[src/rtl/uart_pkg.sv]
// Shared definitions for the 8-bit UART-with-parity link (receiver and transmitter).
package uart_pkg;
    localparam int UART_DATA_BITS  = 8;
    localparam int UART_FRAME_BITS = 11;

    typedef enum logic [2:0] {
        IDLE   = 3'd0,
        START  = 3'd1,
        DATA   = 3'd2,
        PARITY = 3'd3,
        STOP   = 3'd4,
        BREAK  = 3'd5
    } uart_rx_state_t;
endpackage

[src/rtl/uart_rx_sync.sv]
// Two-flop synchronizer for an asynchronous single-bit input; both flops reset to RESET_LEVEL.
module uart_rx_sync #(
    parameter logic RESET_LEVEL = 1'b1
) (
    input  logic clk,
    input  logic rst,
    input  logic d,
    output logic q
);
    logic meta;

    always_ff @(posedge clk) begin
        if (rst) begin
            meta <= RESET_LEVEL;
            q    <= RESET_LEVEL;
        end else begin
            meta <= d;
            q    <= meta;
        end
    end
endmodule

[src/rtl/uart_receiver_parity.sv]
// UART receiver: 1 start, 8 data LSB first, 1 parity, 1 stop; mid-bit sampling,
// single-cycle valid strobe with parity and framing flags. FSM state is visible as `state`.
module uart_receiver_parity
    import uart_pkg::*;
#(
    parameter int CLKS_PER_BIT = 16,
    parameter bit PARITY_ODD   = 1'b0
) (
    input  logic       clk,
    input  logic       rst,
    input  logic       rxd,
    output logic [7:0] dout,
    output logic       valid,
    output logic       parity_err,
    output logic       frame_err,
    output logic       busy
);
    localparam int CW = $clog2(CLKS_PER_BIT);
    localparam logic [CW-1:0] HALF_LAST = CW'(CLKS_PER_BIT / 2 - 1);
    localparam logic [CW-1:0] FULL_LAST = CW'(CLKS_PER_BIT - 1);
    localparam logic [2:0]    IDX_LAST  = 3'(UART_DATA_BITS - 1);

    uart_rx_state_t state, state_next;
    logic                      rxs;
    logic [CW-1:0]             cnt;
    logic [2:0]                idx;
    logic [UART_DATA_BITS-1:0] shift;
    logic                      perr;
    logic                      tick;

    uart_rx_sync #(.RESET_LEVEL(1'b1)) u_sync (
        .clk (clk),
        .rst (rst),
        .d   (rxd),
        .q   (rxs)
    );

    // The start bit is sampled half a bit in; every later sample is a full bit apart.
    assign tick = (state == START) ? (cnt == HALF_LAST) : (cnt == FULL_LAST);

    always_ff @(posedge clk) begin
        if (rst) begin
            state      <= IDLE;
            cnt        <= '0;
            idx        <= '0;
            shift      <= '0;
            perr       <= 1'b0;
            dout       <= 8'h00;
            valid      <= 1'b0;
            parity_err <= 1'b0;
            frame_err  <= 1'b0;
        end else begin
            state <= state_next;
            valid <= 1'b0;
            if (state == IDLE || state == BREAK) begin
                cnt <= '0;
                idx <= '0;
            end else begin
                cnt <= tick ? '0 : cnt + CW'(1);
            end
            if (state == DATA && tick) begin
                shift <= {rxs, shift[UART_DATA_BITS-1:1]};
                idx   <= idx + 3'd1;
            end
            if (state == PARITY && tick) begin
                perr <= (^{shift, rxs}) ^ PARITY_ODD;
            end
            if (state == STOP && tick) begin
                dout       <= shift;
                parity_err <= perr;
                frame_err  <= ~rxs;
                valid      <= 1'b1;
            end
        end
    end

    always_comb begin
        state_next = state;
        case (state)
            IDLE:    if (!rxs) state_next = START;
            START:   if (tick) state_next = rxs ? IDLE : DATA;
            DATA:    if (tick && idx == IDX_LAST) state_next = PARITY;
            PARITY:  if (tick) state_next = STOP;
            STOP:    if (tick) state_next = rxs ? IDLE : BREAK;
            BREAK:   if (rxs) state_next = IDLE;
            default: state_next = IDLE;
        endcase
    end

    always_comb begin
        busy = 1'b0;
        if (state != IDLE) busy = 1'b1;
    end
endmodule
[config.mk]
export PLATFORM = ihp-sg13g2
export DESIGN_NAME = uart_receiver_parity
export DESIGN_NICKNAME = d
export VERILOG_FILES = /design/src/rtl/uart_pkg.sv /design/src/rtl/uart_rx_sync.sv /design/src/rtl/uart_receiver_parity.sv
export SDC_FILE = /design/constraint.sdc
export NUM_CORES = 1
export LEC_CHECK = 0
export ABC_AREA = 1
export CAP_MARGIN = 10
export CORE_MARGIN = 20
export CORE_UTILIZATION = 60
export DETAILED_ROUTE_END_ITERATION = 16
export DONT_BUFFER_PORTS = 1
export PLACE_DENSITY = 0.79
export SLEW_MARGIN = 20
export SYNTH_ARGS = -nofsm -noshare
export SYNTH_HDL_FRONTEND = slang
export SYNTH_HIERARCHICAL = 1
export SYNTH_SLANG_ARGS = --single-unit
[constraint.sdc]
create_clock -name clk -period 1.4 [get_ports clk]
set_input_delay 0.07 -clock clk [delete_from_list [all_inputs] [get_ports clk]]
set_output_delay 0.07 -clock clk [all_outputs]
set_load 0.05 [all_outputs]
==> flow_summary_export.csv, run 1 <==
group,metric,value,unit
run_status,status,"completed",
synth,synth_largest_area_cell,"dfrbpq_1",
synth,seq_area_frac_synth,0.5353,
critical_path,end_kind,"flip-flop",
floorplan,fp.dieW,109.9,um
clock_network,cts.reportedPaths.clkPinSlew,0.04,ns
power_and_ir_drop,p_per_area,643.5,nW/um2
floorplan,tap_cells,0,
critical_path,worstSetupStartpointType,"flip-flop",
floorplan,die_area,12070,um2
grt,antenna_found_initial,0,
grt,overflow,0,
timing,clock.fmax,778.2,MHz
clock_network,cts_tree,"done",
grt,grt_max_degree,9,
placed_design,detailedPlacementHpwl,3315,um
power_and_ir_drop,ir_worst_vdd,5.319,mV
timing,period_needed,1.285,ns
floorplan,die_height,109.9,um
floorplan,boundaryPins,15,
min_path,whs_endpoint,"state[2]$_SDFFE_PP0P_",
timing,grt_setup_unrepaired,"false",
critical_path,path_max_fanout,8,
finish,synthToLayoutAreaGrowth,10.35,%
critical_path,regToRegEndpoint,"frame_err$_SDFFE_PP0P_",
timing,drv_fanout,0,
detailed_routing,drt_iter0_drc,69,
detailed_routing,wl_per_cell,19.24,um
synth,yosys-top-cells-area,"dfrbpq_1, a21oi_1, o21ai_1",
critical_path,r2r-start,"state[2]$_SDFFE_PP0P_",
critical_path,critPathKind,"reg -> reg",
synth,yosysWarnings,4,
min_path,min-delay-start,"rst",
power_and_ir_drop,p_leak,92.97,nW
min_path,hold_depth,3,
timing,setup_viol,0,
clock_network,root_buffer,"buf_4",
finish,nNetsFinal,225,
synth,synth_top_area_frac,0.5353,
grt,grt_pass1_wl,6912,um
clock_network,cts_buffer_depth,2,
timing,holdWs,0.04135,ns
clock_network,ctsHtreeMaxLevel,3,
timing,worstMarginPinSlew,0.2622,ns
timing,setup_tns,0,ns
synth,synth_cells,175,
floorplan,floorplan.initialDensity,0.6548,
floorplan,num_rows,17,
clock_network,clk_latency,0.21,ns
synth,synth.cell_area,2928,um2
detailed_routing,routed_wl,4233,um
timing,hold_viol,0,
detailed_routing,drcViolationCount,0,
placed_design,numPortBuffers,0,
flow_run,drv_cap,0,
synth,ys_types,24,
clock_network,cts.sinks,32,
finish,antenna_cells,0,
finish,final_cell_mix,"dfrbpq_1, tiehi, a21oi_1",
placed_design,place_ws,0.1654,ns
critical_path,crit_required,1.50,ns
synth,avgSynthCellArea,16.73,um2
synth,ys_seq_elements,32,
placed_design,gp_congestion,0.4907,
detailed_routing,route.vias.total,1207,
detailed_routing,drtAntennaViolNets,0,
timing,max_slew_margin,0.8954,
clock_network,cts_buffers,9,
min_path,hold_path.class,"in -> reg",
timing,finalCritPeriodShare,0.9179,
detailed_routing,via_per_inst,5.486,
critical_path,r2r_cells,8,
grt,track_usage,0.05209,
critical_path,rrSetupSlack,0.11,ns
finish,drive_gt1_frac,0.1273,
timing,fin_ws,0.1149,ns
floorplan,core-area,4473,um2
power_and_ir_drop,power.total,0.002079,W
critical_path,critPathArrivalTime,1.38,ns
detailed_routing,drt_pre_antenna_iters,4,
timing,drv_slew,0,
grt,grt_pass1_vias,1151,
timing,fin_worst_skew,0.003301,ns
clock_network,ctsResizeCount,0,
==> worst max-delay path by stage <==
stage / start / to / slack, ns
floorplan: state[0]$_SDFFE_PP0P_ / state[2]$_SDFFE_PP0P_ / 0.25
global placement: state[0]$_SDFFE_PP0P_ / frame_err$_SDFFE_PP0P_ / 0.25
detailed placement: state[2]$_SDFFE_PP0P_ / frame_err$_SDFFE_PP0P_ / 0.17
CTS: state[2]$_SDFFE_PP0P_ / frame_err$_SDFFE_PP0P_ / 0.15
global route: state[2]$_SDFFE_PP0P_ / frame_err$_SDFFE_PP0P_ / 0.02
finish: state[2]$_SDFFE_PP0P_ / frame_err$_SDFFE_PP0P_ / 0.11
==> critical path, stage by stage (launching register included) <==
cell	delay [ns]
dfrbpq_1	0.27
inv_2	0.08
nor3_1	0.20
nor2b_2	0.18
buf_1	0.20
inv_2	0.08
nor2_2	0.07
nand2_1	0.06
nand2_1	0.03
==> through the flow <==
| step | area, um2 | utilization | cells |
|---|---|---|---|
| finish | 3231 | 0.7225 | 220 |
| global route | 3231 | 0.7225 | 220 |
| CTS | 3231 | 0.7225 | 220 |
| detailed placement | 3068 | 0.6860 | 209 |
| global placement | 3068 | 0.6860 | 209 |
| floorplan | 3146 | - | 205 |
==> report_power, final <==
part | switching, W | internal, W
combinational | 0.000205 | 0.000110
clock | 0.000194 | 0.000234
sequential | 0.0000379 | 0.00130
==> logic make-up (layout without fill, tap and decap cells) <==
group,Yosys count,count (layout),synth area share
AO/OA/AOI/OAI,45,45,0.1406
XOR/XNOR,9,9,0.04461
flip-flops,32,32,0.5353
multiplexers,1,1,0.006196
buffers and inverters,31,46,0.1060
other,2,32,0.004957
AND/OR/NAND/NOR,55,55,0.1623
==> layer usage <==
layer,part of all wire,track usage,wire length [um]
Metal2,0.52,0.1386,2219
Metal4,0.053,0.001580,223
Metal3,0.42,0.07651,1790
Metal5,0,0,0
==> sequential cells by signal, indices dropped and copies added (netlist names) <==
signal / flops
cnt: 4
dout: 8
frame_err: 1
idx: 3
parity_err: 1
perr: 1
shift: 8
state: 3
u_sync/meta: 1
u_sync/q: 1
valid: 1
==> synthesized netlist by cell type (all sizes together) <==
cell type / instances
nor3: 5
buf: 6
nand3: 8
nand4: 1
o21ai: 21
nor2b: 5
inv: 25
nand2: 22
a22oi: 2
xnor2: 9
a21oi: 22
mux2: 1
nor4: 1
dfrbpq: 32
tiehi: 2
nor2: 13
==> area by class of cell <==
type / instances / area [um2]
sequential: 32 / 1568
fill: 204 / 1241
multi-input combinational: 110 / 1036
tie: 32 / 232.2
inverter: 25 / 156.0
clock buffer: 9 / 130.6
timing repair buffer: 12 / 108.9
==> timing repair <==
action,4_1_cts,5_1_grt
hold buffers,2,0
setup buffers,0,0
hold endpoints to repair,5,0
No activity file was read; power rests on OpenSTA's default activity.
==> run 2: changes to the inputs <==
Settings changed: SYNTH_HIERARCHICAL 1 to default.
==> run 2 against run 1 <==
Wire length increased by 7.3%. Global-route usage up 0.54 points. Critical path depth up 3. First-iteration DRC count shrank 4.3%. Sequential cell count stayed put. Cell count grew 2.3%. Register-to-register slack gained 0.02 ns. Power fell by 6.5%. Critical endpoint unchanged. Largest power group unchanged. Highest routed layer unchanged.
==> flow_summary_export.csv, run 2 <==
group,metric,value,unit
critical_path,critPathKind,"reg -> reg",
power_and_ir_drop,ir_worst_vdd,6.008,mV
floorplan,core-area,4411,um2
detailed_routing,route.vias.total,1299,
synth,synth_largest_area_cell,"dfrbpq_1",
timing,worstMarginPinSlew,0.2481,ns
timing,fin_worst_skew,0.01109,ns
detailed_routing,drt_pre_antenna_iters,4,
finish,fillers,218,
synth,yosysWarnings,1,
detailed_routing,drt_iter0_drc,66,
synth,synth_top_area_frac,0.5482,
critical_path,end_kind,"flip-flop",
grt,track_usage,0.05744,
power_and_ir_drop,p_per_area,607.8,nW/um2
timing,clock.fmax,792.6,MHz
synth,yosys-top-cells-area,"dfrbpq_1, a21oi_1, o21ai_1",
placed_design,numPortBuffers,0,
timing,max_slew_margin,0.9011,
floorplan,boundaryPins,15,
critical_path,critPathArrivalTime,1.38,ns
synth,synth_most_common_cell,"dfrbpq_1",
placed_design,gp_congestion,0.5089,
grt,antenna_found_initial,0,
synth,synth_ff_type,"dfrbpq_1",
detailed_routing,drtAntennaViolNets,0,
synth,ys_types,24,
grt,grt_pass1_vias,1290,
synth,ys_top_cells_by_count,"dfrbpq_1, nand2_1, a21oi_1, o21ai_1, inv_1",
floorplan,tap_cells,0,
grt,overflow,0,
floorplan,die_area,11890,um2
critical_path,path_max_fanout,8,
timing,hold_viol,0,
critical_path,crit_required,1.52,ns
min_path,min-delay-start,"rst",
critical_path,rrSetupSlack,0.14,ns
finish,final_cell_mix,"dfrbpq_1, tiehi, nand2_1",
placed_design,placedCellCount,213,
placed_design,detailedPlacementHpwl,3317,um
synth,ys_seq_elements,32,
detailed_routing,drcViolationCount,0,
finish,nNetsFinal,230,
floorplan,num_rows,17,
detailed_routing,via_per_inst,5.773,
clock_network,clk_latency,0.25,ns
finish,drive_gt1_frac,0.1067,
flow_run,drv_cap,0,
timing,grt_setup_unrepaired,"false",
timing,setup_viol,0,
min_path,hold_path.class,"in -> reg",
floorplan,die_height,109.0,um
detailed_routing,routed_wl,4541,um
finish,layout.cells.non_filler,225,
min_path,whs_endpoint,"dout[3]$_SDFFE_PP0P_",
clock_network,cts.sinks,32,
critical_path,r2r-start,"state[0]$_SDFFE_PP0P_",
detailed_routing,wl_per_cell,20.18,um
synth,synth_cells,178,
power_and_ir_drop,p_leak,86.36,nW
finish,final_util,0.7252,
finish,synthToLayoutAreaGrowth,11.87,%
finish,antenna_cells,0,
clock_network,cts_buffer_depth,2,
synth,avgSynthCellArea,16.06,um2
synth,synth.cell_area,2859,um2
timing,finalCritPeriodShare,0.9012,
grt,grt_pass1_wl,7610,um
floorplan,floorplan.initialDensity,0.6483,
critical_path,regToRegEndpoint,"frame_err$_SDFFE_PP0P_",
min_path,hold_depth,3,
timing,setup_tns,0,ns
clock_network,cts_tree,"done",
grt,grt_max_degree,9,
timing,period_needed,1.262,ns
timing,drv_slew,0,
timing,drv_fanout,0,
critical_path,r2r_cells,11,
clock_network,cts.reportedPaths.clkPinSlew,0.06,ns
clock_network,ctsHtreeMaxLevel,3,
clock_network,root_buffer,"buf_2",
synth,seq_area_frac_synth,0.5482,
clock_network,cts_buffers,9,
finish,reg_top3,"dout: 8 flops, shift: 8 flops, cnt: 4 flops",
run_status,status,"completed",
critical_path,worstSetupStartpointType,"flip-flop",
floorplan,fp.dieW,109.0,um
[run 2: changes by cell type in the layout (fill, tap and decap cells not counted), moves of 4 or more]
| cell | delta |
|---|---|
| buf_2 | +11 |
| buf_4 | -9 |
| nand2_1 | +7 |
| nand2b_1 | +4 |
| nor2_1 | -4 |
[run 2: worst max path at each step]
| stage | start | depth (start not counted) | endpoint | slack (ns) |
|---|---|---|---|---|
| 4_1_cts | state[0]$_SDFFE_PP0P_ | 9 | shift[4]$_SDFFE_PP0P_ | 0.09 |
| 3_3_place_gp | state[1]$_SDFFE_PP0P_ | 9 | shift[7]$_SDFFE_PP0P_ | 0.23 |
| 6_report | state[0]$_SDFFE_PP0P_ | 11 | frame_err$_SDFFE_PP0P_ | 0.14 |
| 3_5_place_dp | state[0]$_SDFFE_PP0P_ | 9 | shift[4]$_SDFFE_PP0P_ | 0.12 |
| 2_1_floorplan | state[0]$_SDFFE_PP0P_ | 9 | dout[6]$_SDFFE_PP0P_ | 0.31 |
| 5_1_grt | state[0]$_SDFFE_PP0P_ | 11 | frame_err$_SDFFE_PP0P_ | 0.04 |
[run 2: per-stage QoR]
| stage | instance area [um2] | total power, W | worst slack (ns) | hold slack (ns) |
|---|---|---|---|---|
| after global placement | 3072 | 0.001607 | 0.2250 | 0.1264 |
| after detailed placement | 3072 | 0.001622 | 0.1151 | 0.1258 |
| final | 3199 | 0.001944 | 0.1384 | 0.04082 |
| after floorplan | 3084 | 0.001562 | 0.3127 | 0.1227 |
| after global routing | 3199 | 0.002024 | 0.03666 | 0.04213 |
| after CTS | 3186 | 0.001941 | 0.08845 | 0.04038 |
[run 2: repair_timing]
item,CTS,global route
setup endpoints to repair,0,11
hold buffers,2,0
hold endpoints to repair,5,0
setup buffers,0,1
gates resized for setup,0,2
[run 2: area by class of cell]
cell class,count,area (um2),area share
Clock buffer,9,81.65,0.02552
Inverter,23,136.1,0.04254
Multi-Input combinational cell,117,1069,0.3341
Sequential cell,32,1568,0.4901
Tie cell,32,232.2,0.07260
Timing Repair Buffer,12,112.5,0.03517
[run 2: per-layer routing]
layer   vias up  GRT usage  routed length [um]
Metal1      673          -                   -
Metal2      586     0.1424                2333
Metal3       40    0.09340                2027
Metal5        -          0                   0
Metal4        0          0                 180
[run 2: cells by family after synthesis]
logic type | after synthesis | synth area share
buffers and inverters | 28 | 0.07678
other | 1 | 0.002538
DFF | 32 | 0.5482
xor gates and xnor gates | 7 | 0.03553
and+or+nand+nor | 63 | 0.1853
AOI/OAI and AO/OA | 47 | 0.1516
[run 2: power breakdown]
| group | internal, W | switching (W) |
|---|---|---|
| logic | 0.000107 | 0.000198 |
| registers | 0.00129 | 0.0000300 |
| clock network | 0.000126 | 0.000196 |
| total | 0.00152 | 0.000424 |
[run 2: worst max-delay path, cell delays in order (launching register included)]
cell      delay (ns)
dfrbpq_1        0.26
inv_4           0.05
nor2_2          0.09
nand3_1         0.10
nand2_2         0.06
nand2_2         0.09
nor2_2          0.12
buf_2           0.16
inv_2           0.05
nor2_2          0.05
nand2_1         0.05
nand2_1         0.04
